[config.mk]
export PLATFORM = asap7
export DESIGN_NAME = afisaj_cronometru_flat
export DESIGN_NICKNAME = d
export VERILOG_FILES = /design/src/rtl/afisaj_cronometru_if.sv /design/src/rtl/afisaj_cronometru.sv /design/src/flat_wrapper.sv
export SDC_FILE = /design/constraint.sdc
export NUM_CORES = 1
export LEC_CHECK = 0
export BUFFER_PORTS_ARGS = -buffer_cell BUFx2_ASAP7_75t_R
export CORE_UTILIZATION = 45
export CORNER = BC
export CTS_CLUSTER_DIAMETER = 15
export DETAILED_ROUTE_END_ITERATION = 10
export PLACE_DENSITY_LB_ADDON = 0.1
export SYNTH_ARGS = -nofsm -noshare
export SYNTH_HDL_FRONTEND = slang
export SYNTH_SLANG_ARGS = --single-unit
[constraint.sdc]
# times in ps, capacitances in fF
create_clock -name clk_out -period 370 [get_ports clk_out]
set_input_delay 55.5 -clock clk_out [delete_from_list [all_inputs] [get_ports clk_out]]
set_output_delay 55.5 -clock clk_out [all_outputs]
set_load 0.5 [all_outputs]
[src/rtl/afisaj_cronometru_if.sv]
// Bus between the stopwatch counters and the display stage: binary counter
// values in, multiplexed 7-segment drive and converter status out.
interface afisaj_cronometru_if;
    logic [5:0] sec_bin;
    logic [5:0] min_bin;
    logic [3:0] an;
    logic [6:0] seg;
    logic       dp;
    logic       conv_busy;

    // Counter / environment side: drives the binary values, watches the display.
    modport master (
        output sec_bin,
        output min_bin,
        input  an,
        input  seg,
        input  dp,
        input  conv_busy
    );

    // Display stage side.
    modport slave (
        input  sec_bin,
        input  min_bin,
        output an,
        output seg,
        output dp,
        output conv_busy
    );
endinterface

[src/rtl/afisaj_cronometru.sv]
// Stopwatch display stage: converts the seconds/minutes counters to BCD with a
// subtract-by-10 engine and scans four active-low 7-segment digits as MM.SS.
// Converted digits land in the display registers in a single cycle, so a digit
// pair is never shown half-updated.
module afisaj_cronometru #(
    parameter int REFRESH_DIV = 100000
) (
    input  logic                 clk_out,
    input  logic                 reset,
    afisaj_cronometru_if.slave   bus
);

    localparam int            CW       = (REFRESH_DIV > 1) ? $clog2(REFRESH_DIV) : 1;
    localparam logic [CW-1:0] CNT_LAST = CW'(REFRESH_DIV - 1);
    // Digit code 4'hA stands for a dash in the display registers.
    localparam logic [3:0]    DASH     = 4'hA;

    typedef enum logic [1:0] {IDLE, LOAD, CONV, DONE} state_t;

    state_t        state_q, state_d;
    logic [CW-1:0] cnt_q, cnt_d;
    logic [1:0]    idx_q, idx_d;
    logic          first_q, first_d;
    logic [3:0]    an_q, an_d;
    logic [6:0]    seg_q, seg_d;
    logic          dp_q, dp_d;

    logic          wrap;
    logic          req;
    logic [3:0]    digit;
    logic [1:0]    below10;

    // Channel 0 = seconds, channel 1 = minutes.
    logic [5:0]    chan_in    [2];
    logic [3:0]    disp_units [2];
    logic [3:0]    disp_tens  [2];

    assign chan_in[0] = bus.sec_bin;
    assign chan_in[1] = bus.min_bin;

    function automatic logic [6:0] seg_of(input logic [3:0] d);
        case (d)
            4'd0:    seg_of = 7'b1000000;
            4'd1:    seg_of = 7'b1111001;
            4'd2:    seg_of = 7'b0100100;
            4'd3:    seg_of = 7'b0110000;
            4'd4:    seg_of = 7'b0011001;
            4'd5:    seg_of = 7'b0010010;
            4'd6:    seg_of = 7'b0000010;
            4'd7:    seg_of = 7'b1111000;
            4'd8:    seg_of = 7'b0000000;
            4'd9:    seg_of = 7'b0010000;
            default: seg_of = 7'b0111111;
        endcase
    endfunction

    genvar gi;
    generate
        for (gi = 0; gi < 2; gi++) begin : g_chan
            logic [5:0] work_q, work_d;
            logic [3:0] tens_q, tens_d;
            logic       oor_q, oor_d;
            logic [3:0] units_disp_q, units_disp_d;
            logic [3:0] tens_disp_q, tens_disp_d;

            // Per-channel datapath: capture, repeated subtract-by-10, commit.
            always_comb begin
                work_d       = work_q;
                tens_d       = tens_q;
                oor_d        = oor_q;
                units_disp_d = units_disp_q;
                tens_disp_d  = tens_disp_q;
                case (state_q)
                    LOAD: begin
                        work_d = chan_in[gi];
                        tens_d = 4'd0;
                        oor_d  = (chan_in[gi] > 6'd59);
                    end
                    CONV: begin
                        if (work_q >= 6'd10) begin
                            work_d = work_q - 6'd10;
                            tens_d = tens_q + 4'd1;
                        end
                    end
                    DONE: begin
                        units_disp_d = oor_q ? DASH : work_q[3:0];
                        tens_disp_d  = oor_q ? DASH : tens_q;
                    end
                    default: ;
                endcase
            end

            // Per-channel registers; reset also drops any partial result.
            always_ff @(posedge clk_out) begin
                if (reset) begin
                    work_q       <= 6'd0;
                    tens_q       <= 4'd0;
                    oor_q        <= 1'b0;
                    units_disp_q <= 4'd0;
                    tens_disp_q  <= 4'd0;
                end else begin
                    work_q       <= work_d;
                    tens_q       <= tens_d;
                    oor_q        <= oor_d;
                    units_disp_q <= units_disp_d;
                    tens_disp_q  <= tens_disp_d;
                end
            end

            assign below10[gi]    = (work_q < 6'd10);
            assign disp_units[gi] = units_disp_q;
            assign disp_tens[gi]  = tens_disp_q;
        end
    endgenerate

    // Refresh counter, digit scan and conversion request.
    always_comb begin
        wrap    = (cnt_q == CNT_LAST);
        cnt_d   = wrap ? '0 : cnt_q + CW'(1);
        idx_d   = wrap ? idx_q + 2'd1 : idx_q;
        first_d = 1'b0;
        req     = first_q || (wrap && (idx_q == 2'd3));
    end

    // Conversion FSM next state.
    always_comb begin
        state_d = state_q;
        case (state_q)
            IDLE:    if (req) state_d = LOAD;
            LOAD:    state_d = CONV;
            CONV:    if (&below10) state_d = DONE;
            DONE:    state_d = IDLE;
            default: state_d = IDLE;
        endcase
    end

    // Digit select and segment decode for the registered display outputs.
    always_comb begin
        an_d  = 4'b1110;
        dp_d  = 1'b1;
        digit = disp_units[0];
        case (idx_q)
            2'd0: begin an_d = 4'b1110; digit = disp_units[0]; end
            2'd1: begin an_d = 4'b1101; digit = disp_tens[0];  end
            2'd2: begin an_d = 4'b1011; digit = disp_units[1]; dp_d = 1'b0; end
            2'd3: begin an_d = 4'b0111; digit = disp_tens[1];  end
            default: ;
        endcase
        seg_d = seg_of(digit);
    end

    // Control and output registers; first_q requests a conversion right after reset.
    always_ff @(posedge clk_out) begin
        if (reset) begin
            state_q <= IDLE;
            cnt_q   <= '0;
            idx_q   <= 2'd0;
            first_q <= 1'b1;
            an_q    <= 4'b1111;
            seg_q   <= 7'b1111111;
            dp_q    <= 1'b1;
        end else begin
            state_q <= state_d;
            cnt_q   <= cnt_d;
            idx_q   <= idx_d;
            first_q <= first_d;
            an_q    <= an_d;
            seg_q   <= seg_d;
            dp_q    <= dp_d;
        end
    end

    assign bus.an        = an_q;
    assign bus.seg       = seg_q;
    assign bus.dp        = dp_q;
    assign bus.conv_busy = (state_q != IDLE);

endmodule

[src/flat_wrapper.sv]
// flat-port wrapper written by rule: the top's interface ports become plain ports
module afisaj_cronometru_flat 
#(
    parameter int REFRESH_DIV = 100000
)
  (clk_out, reset, bus_sec_bin, bus_min_bin, bus_an, bus_seg, bus_dp, bus_conv_busy);
  afisaj_cronometru_if bus_i ();
  input  logic clk_out;
  input  logic reset;
  input wire logic [$bits(bus_i.sec_bin)-1:0] bus_sec_bin;
  input wire logic [$bits(bus_i.min_bin)-1:0] bus_min_bin;
  output wire logic [$bits(bus_i.an)-1:0] bus_an;
  output wire logic [$bits(bus_i.seg)-1:0] bus_seg;
  output wire logic [$bits(bus_i.dp)-1:0] bus_dp;
  output wire logic [$bits(bus_i.conv_busy)-1:0] bus_conv_busy;
  assign bus_i.sec_bin = bus_sec_bin;
  assign bus_i.min_bin = bus_min_bin;
  assign bus_an = bus_i.an;
  assign bus_seg = bus_i.seg;
  assign bus_dp = bus_i.dp;
  assign bus_conv_busy = bus_i.conv_busy;
  afisaj_cronometru #(.REFRESH_DIV(REFRESH_DIV)) u_core (.clk_out(clk_out), .reset(reset), .bus(bus_i));
endmodule
---- After elaboration in Yosys (flattened, before gate mapping) ----
Memory sizes are Yosys's and may differ from the RTL's. A register that Yosys moved wholly into a read port is not among the register bits.
Index checks and enable logic that the tools add are counted.
Widths: inputs -> output; s select.
cells by class
  div/mod/pow operators ................... 0
  multiplexer cells ....................... 19
  reductions and logical operators ........ 11
  add/sub/neg operators ................... 6
  shifts and indexed selects .............. 0
  $mul .................................... 0
  $lt $le $gt $ge ......................... 6
  bitwise operators ....................... 0
  equality and inequality tests ........... 11
operator list
  operator               number
  $pmux 4 s4             2
  $mux 4                 6
  $pmux 6 s2             2
  $add 17x1->17 const B  1
  $eq 17x17->1 const B   1
  $pmux 4 s2             2
  $ge 6x4->1 const B     2
  $gt 6x6->1 const B     2
  $lt 6x4->1 const B     2
  $mux 6                 2
  $sub 6x4->6 const B    2
  $add 4x1->4 const B    2
  $eq 2x2->1 const B     4
  $ne 2x1->1 const B     4
  $pmux 2 s4             1
  $reduce_and 2->1       4
  $eq 2x1->1 const B     2
  $logic_not 2->1        2
  $mux 2                 2
  $reduce_bool 2->1      2
  $add 2x1->2 const B    1
  $mux 1                 2
  $reduce_or 2->1        1
  $logic_and 1x1->1      1
  $logic_or 1x1->1       1
storage, ports and cells
  RAM bits ................................ 0
  bits in latches ......................... 0
  ROM bits ................................ 112
  register bits after elaboration ......... 65
  memories kept ........................... 1
  logic and storage cells ................. 70
memories
  memory            depth  bits a word  rd ports  clocked after memory_dff  wr ports  RTL line                 RTL
  (name not given)  16     7            1         1                         0         afisaj_cronometru.sv:42  case (d)

---- Depth between registers and ports, before layout ----
Gate-level depths: netlist (run 1).
  depth in word-level cells ............... 5
  depth in mapped cells ................... 7

---- Least setup slack after synthesis (run 1) ----
No wires, ideal clock.
  path type ............................... reg-to-reg
  from .................................... reg u_core.cnt_q[0]
  to ...................................... reg u_core.cnt_q[16]
  stages on the path, launching flop included .. 7
  data required time ...................... 355.1 ps
  arrival time ............................ 206.7 ps
  library setup time ...................... 14.9 ps
  path slack .............................. 148.3 ps
  cell sequence ........................... DFFHQNx1 > OR5x2 > OR5x1 > BUFx3 > OR5x1 > XNOR2x1 > AND2x4
on the way
  cells in the longest elaborated chain, start to end .. 2
  elaborated cells between the ends (all ways) .. 3
  those cells by class .................... add/sub (1); eq/ne (1); reduce/logical (1)
RTL lines
  element                                                RTL line                  RTL
  start, declared                                        afisaj_cronometru.sv:21   logic [CW-1:0] cnt_q, cnt_d;
  start signal, assigned                                 afisaj_cronometru.sv:164  cnt_q <= cnt_d;
  branches (longest 2 deep; another with $add 17x1->17)  --
Several ways; the timed one is not identified.
A chain may end at the register's enable or synchronous reset.

---- Worst setup path in the final report (run 1) ----
  from .................................... reg u_core.cnt_q[0]
  to ...................................... reg u_core.cnt_q[13]
Same word-level chain as after synthesis.

==> impl_metrics.env, run 1 <==
export IMPL_run_status="completed"
export IMPL_period_share_pct=63.0
export IMPL_cp_start_kind="register"
export IMPL_netlist_area_um2=49.7
export IMPL_grt_overflow_total=0
export IMPL_required_ps=409
export IMPL_ys_top_cells_by_count="72 x DFFHQNx1, 37 x INVx1, 33 x AND3x1, 27 x NAND2x1, 21 x OA21x2"
export IMPL_track_usage_pct=6.76
export IMPL_final_min_clock_period_ps=233
export IMPL_fin_cells=476
export IMPL_synth_top_area_share_pct=42.2
export IMPL_syn_inst=376
export IMPL_synth_area_leaders="DFFHQNx1 42%, AND3x1 5.8%, NAND2x1 4.8%, OA21x2 4.3%, OA211x2 3.8%"
export IMPL_viasPerCell=6.62
export IMPL_cts_resized=0
export IMPL_worst_pin_slew_ps=131
export IMPL_drv_slew=0
export IMPL_antenna_left=0
export IMPL_syn_nets=390
export IMPL_avgSynthCellArea_um2=0.132
export IMPL_die_area_um2=156
export IMPL_via_count=3149
export IMPL_rows=38
export IMPL_hold_path_class="primary input to register"
export IMPL_p_leak_nw=34.7
export IMPL_drive_gt1_share_pct=32.3
export IMPL_worstSetupPathType="register to register"
export IMPL_place_ws_ps=136
export IMPL_hold_viol=0
export IMPL_clock_latency_ps=47
export IMPL_die_h_um=12.5
export IMPL_cts_hold_buf=0
export IMPL_wl_m2_um=345
export IMPL_synth_most_common_cell="DFFHQNx1"
export IMPL_cts_sinks=72
export IMPL_seq_area_frac_synth_pct=42.2
export IMPL_clk_path_buf_depth=2
export IMPL_worst_slack_ps=137
export IMPL_wl_m3_um=364
export IMPL_htree_levels=3
export IMPL_grt_pass1_wl_um=1340
export IMPL_syn_to_final_growth_pct=9.48
export IMPL_crit_fanout=8
export IMPL_dp_hpwl_um=570
export IMPL_num_antenna_cells=0
export IMPL_synth_seq_cells=72
export IMPL_boundaryPins=27
export IMPL_finalSetupViolCount=0
export IMPL_cts_buffers=9
export IMPL_core_area_um2=107
export IMPL_final_util_pct=50.6
export IMPL_port_buffers=26
export IMPL_ir_drop_v=0.00470
export IMPL_gp_congestion=0.540
export IMPL_dpl_cell_count=460
export IMPL_endpoint_kind="register"
export IMPL_start_util_pct=46.2
export IMPL_drt_iter0_markers=98
export IMPL_setup_tns_ps=0
export IMPL_rsz0062_at_grt="no"
export IMPL_drt_total_wl_um=777
export IMPL_yosysTopAreaCell="DFFHQNx1"
export IMPL_fin_nets=409
export IMPL_synthFlopType="DFFHQNx1"
export IMPL_yosysWarnings=1
export IMPL_wl_per_cell_um=1.63
export IMPL_max_slew_margin_pct=59.1
export IMPL_skew_ps=4.13
export IMPL_synth_distinct_cells=32
export IMPL_clk_pin_slew_ps=27
export IMPL_post_cts_repair_setup_buffers=0
export IMPL_routed_wl_m4_um=46
export IMPL_max_cap_violations=0
export IMPL_grt_pass1_vias=2913
export IMPL_p_total_mw=0.685
export IMPL_fmax_mhz=4290
export IMPL_grt_max_degree=32
export IMPL_firstDrtPassIters=3
export IMPL_power_density_mw_per_mm2=12600
export IMPL_fp_dieW_um=12.5
export IMPL_async_reset_ff_share_pct=0
export IMPL_worstPathArrival_ps=272
export IMPL_drc=0
export IMPL_cts_tree="done"
export IMPL_cts_root_buf="BUFx2"
==> final cells by class <==
| class | instances | area, um^2 |
|---|---|---|
| Fill cell | 559 | 53.1 |
| Multi-Input combinational cell | 247 | 25.6 |
| Sequential cell | 72 | 21.0 |
| Tap cell | 76 | 2.22 |
| Timing Repair Buffer | 27 | 1.98 |
| Clock buffer | 14 | 1.75 |
| Inverter | 38 | 1.68 |
| Clock inverter | 2 | 0.175 |
==> flip-flops by register name, indices dropped and copies added, names as in the netlist <==
register and count:
u_core.idx_q 2, u_core.bus.an 4, u_core.g_chan.units_disp_q 8, u_core.bus.seg 7
u_core.state_q 2, u_core.bus.dp 1, u_core.first_q 1, u_core.g_chan.oor_q 2
u_core.g_chan.tens_disp_q 8, u_core.g_chan.tens_q 8, u_core.g_chan.work_q 12, u_core.cnt_q 17
==> per-layer routing <==
metal / track usage [%] / up-vias / part of all wire (%)
M6: 0 / 0 / 0
M5: 2.72 / 0 / 2.7
M7: 0 / - / 0
M2: 15.9 / 1695 / 44
M1: - / 1338 / -
M4: 2.21 / 18 / 5.9
M3: 12.5 / 98 / 47
==> stage by stage <==
| step | cell area (um^2) | hold WS [ps] |
|---|---|---|
| floorplan | 49.7 | 37.9 |
| global placement | 52.5 | 39.8 |
| global route | 54.4 | 14.7 |
| finish | 54.4 | 18.9 |
| CTS | 54.4 | 17.3 |
| detailed placement | 52.5 | 40.3 |
==> where the power goes <==
group	switching (mW)	internal (mW)	total, mW
clock	0.108	0.118	0.226
combinational	0.0566	0.0620	0.119
sequential	0.0224	0.318	0.341
total	0.187	0.499	0.685
==> critical path, stage by stage, from the launching register on <==
cell,delay [ps]
DFFHQNx1,51
OR5x2,47
OR5x1,53
OR2x4,34
XOR2x2,24
AND2x2,14
==> placed cells by master, fill, tap and decap left out, types with 3 or more instances in the layout <==
master / count
DFFHQNx1: 72
INVx1: 37
BUFx2: 36
AND3x1: 33
NAND2x1: 27
OA21x2: 21
AND2x2: 19
OR3x1: 18
AO21x1: 16
OA211x2: 16
NOR2x1: 15
OAI21x1: 12
OR2x2: 11
AOI211x1: 9
AO32x1: 8
XOR2x2: 7
AND4x1: 5
OR4x1: 5
AOI21x1: 5
XNOR2x2: 4
OAI22x1: 3
==> logic make-up after synthesis <==
family          share of synthesized area (%)
compound gates                           21.7
xor+xnor                                 3.90
flops                                    42.2
buf+inv                                  6.22
simple gates                             26.0
==> final timing paths <==
check	from	end	slack, ps	depth (start not counted)
min reg2reg	u_core.g_chan[1].units_disp_q[3]$_SDFFE_PP0P_	u_core.g_chan[1].units_disp_q[3]$_SDFFE_PP0P_	41	1
max reg2reg	u_core.cnt_q[0]$_SDFF_PP0_	u_core.cnt_q[13]$_SDFF_PP0_	137	5
min	bus_min_bin[5]	u_core.g_chan[1].work_q[5]$_SDFFE_PP0P_	19	2
max	u_core.cnt_q[0]$_SDFF_PP0_	u_core.cnt_q[13]$_SDFF_PP0_	137	5
(Power assumes the default switching activity.)
==> run 2: changes to the inputs <==
==> constraint.sdc (replaced) <==
# times in ps, capacitances in fF
create_clock -name clk_out -period 230 [get_ports clk_out]
set_input_delay 34.5 -clock clk_out [delete_from_list [all_inputs] [get_ports clk_out]]
set_output_delay 34.5 -clock clk_out [all_outputs]
set_load 0.5 [all_outputs]
==> run 2 against run 1 <==
Effect of this change:
- register-to-register slack lost 120 ps
- sequential power grew 59%
- first-iteration DRC count shrank 38%
- utilization grew 0.95 points
- global-route usage grew 0.17 points
==> impl_metrics.env, run 2 (same netlist as run 1, synthesis figures left out) <==
export IMPL_run_status="completed"
export IMPL_p_leak_nw=36.0
export IMPL_rsz0062_at_grt="no"
export IMPL_cts_buffers=9
export IMPL_drt_iter0_markers=61
export IMPL_wl_per_cell_um=1.66
export IMPL_syn_to_final_growth_pct=11.5
export IMPL_core_area_um2=107
export IMPL_worst_pin_slew_ps=82.1
export IMPL_hold_viol=0
export IMPL_rows=38
export IMPL_port_buffers=26
export IMPL_worstSetupPathType="register to register"
export IMPL_drv_slew=0
export IMPL_worstHoldEndpoint="u_core.g_chan[0].work_q[4]$_SDFFE_PP0P_"
export IMPL_clk_pin_slew_ps=26
export IMPL_fp_dieW_um=12.5
export IMPL_final_cell_mix="72 x DFFHQNx1, 42 x BUFx2, 37 x INVx1"
export IMPL_drc=0
export IMPL_skew_ps=4.04
export IMPL_dp_hpwl_um=600
export IMPL_track_usage_pct=6.93
export IMPL_power_density_mw_per_mm2=18300
export IMPL_worstPathArrival_ps=257
export IMPL_required_ps=269
export IMPL_antenna_left=0
export IMPL_clk_path_buf_depth=2
export IMPL_setup_tns_ps=0
export IMPL_r2r_end="u_core.cnt_q[13]$_SDFF_PP0_"
export IMPL_grt_pass1_vias=2988
export IMPL_grt_pass1_wl_um=1370
export IMPL_viasPerCell=6.55
export IMPL_endpoint_kind="register"
export IMPL_p_seq_share_pct=53.3
export IMPL_cts_sinks=72
export IMPL_cts_resized=0
export IMPL_period_share_pct=94.7
export IMPL_reg_largest_list="u_core.cnt_q x17, u_core.g_chan.work_q x12"
export IMPL_worstHoldPathCells=2
export IMPL_grt_overflow_total=0
export IMPL_power_share_combinational_pct=20.6
export IMPL_hold_path_class="primary input to register"
export IMPL_die_h_um=12.5
export IMPL_final_util_pct=51.6
export IMPL_post_cts_repair_setup_buffers=0
export IMPL_gp_congestion=0.546
export IMPL_p_sw_share_pct=29.2
export IMPL_timing_rr_start="u_core.cnt_q[4]$_SDFF_PP0_"
export IMPL_start_util_pct=46.2
export IMPL_die_area_um2=156
export IMPL_max_slew_margin_pct=74.3
export IMPL_p_sw_mw=0.296
export IMPL_place_ws_ps=11.0
export IMPL_largest_reg_flops=17
export IMPL_cp_start_kind="register"
export IMPL_hp_start="bus_sec_bin[4]"
export IMPL_htree_levels=3
export IMPL_internal_power_mw=0.719
export IMPL_fmax_mhz=4590
export IMPL_cts_tree="done"
export IMPL_crit_fanout=8
export IMPL_final_common_cell="DFFHQNx1"
export IMPL_worst_slack_ps=12.1
export IMPL_fin_nets=428
export IMPL_boundaryPins=27
export IMPL_cts_root_buf="BUFx2"
export IMPL_ir_drop_v=0.00472
export IMPL_max_cap_violations=0
export IMPL_grt_max_degree=27
export IMPL_via_count=3243
export IMPL_num_antenna_cells=0
export IMPL_clock_latency_ps=48
export IMPL_r2r_cells=5
export IMPL_finalSetupViolCount=0
export IMPL_clockPowerShare_pct=26.1
export IMPL_final_min_clock_period_ps=218
export IMPL_top_register="u_core.cnt_q"
export IMPL_drive_gt1_share_pct=35.3
export IMPL_drt_total_wl_um=821
export IMPL_r2r_slack_ps=12
export IMPL_firstDrtPassIters=2
==> run 2: cell types whose count changed in the layout (fill, tap and decap cells not counted) <==
cell,before,now
BUFx12,2,0
BUFx2,36,42
BUFx24,1,0
BUFx3,1,14
BUFx4f,1,3
BUFx6f,0,1
INVx3,1,2
INVx5,1,0
==> run 2: final cells by class <==
| type | instances | area [um^2] |
|---|---|---|
| fillers | 575 | 52.1 |
| multi-input cells | 247 | 25.6 |
| flip-flops and latches | 72 | 21.0 |
| repair buffers | 46 | 3.63 |
| well taps | 76 | 2.22 |
| inverters | 38 | 1.68 |
| clock buffers | 14 | 1.15 |
| clock inverters | 2 | 0.146 |
==> run 2: metal layers <==
metal  part of all wire [%]  global-route usage [%]  wire length, um  vias up
M7                        0                       0                0        -
M1                        -                       -                -     1376
M4                      6.9                    2.86               57       19
M3                       47                    13.1              385      106
M6                        0                       0                0        0
M2                       44                    15.8              360     1742
M5                      2.1                    2.32               17        0
==> run 2: worst max path at each step <==
stage | start | end | cells after the start
after floorplan | u_core.cnt_q[0]$_SDFF_PP0_ | u_core.cnt_q[16]$_SDFF_PP0_ | 6
after global placement | u_core.cnt_q[4]$_SDFF_PP0_ | u_core.cnt_q[13]$_SDFF_PP0_ | 5
after detailed placement | u_core.cnt_q[4]$_SDFF_PP0_ | u_core.cnt_q[13]$_SDFF_PP0_ | 5
after CTS | u_core.cnt_q[4]$_SDFF_PP0_ | u_core.cnt_q[13]$_SDFF_PP0_ | 5
after global routing | u_core.cnt_q[4]$_SDFF_PP0_ | u_core.cnt_q[13]$_SDFF_PP0_ | 5
final | u_core.cnt_q[4]$_SDFF_PP0_ | u_core.cnt_q[13]$_SDFF_PP0_ | 5
==> run 2: worst max-delay path, stage by stage (launching register included) <==
cell and delay (ps):
DFFHQNx1 44, OR5x2 41, OR5x1 51, OR2x4 34, XOR2x2 24, AND2x2 14
==> run 2: repair_timing <==
action                     in CTS  in global routing
hold buffers                    3                  2
setup endpoints to repair       0                  0
hold endpoints to repair        5                  2
==> run 2: power groups by stage <==
| stage | combinational (mW) | clock, mW | sequential (mW) |
|---|---|---|---|
| final | 0.209 | 0.265 | 0.541 |
| after global routing | 0.219 | 0.286 | 0.544 |
| after CTS | 0.209 | 0.271 | 0.541 |
| after detailed placement | 0.208 | 0 | 0.560 |
| after global placement | 0.206 | 0 | 0.560 |
| after floorplan | 0.176 | 0 | 0.557 |
==> run 2: through the flow <==
step           area, um^2  hold slack (ps)  total power [mW]  instances
2_1_floorplan        49.7             25.3             0.732        376
3_3_place_gp         53.8             39.9             0.766        474
3_5_place_dp         53.8             40.0             0.768        474
4_1_cts              55.3             3.12              1.02        493
5_1_grt              55.4            0.937              1.05        495
6_report             55.4             5.79              1.01        495
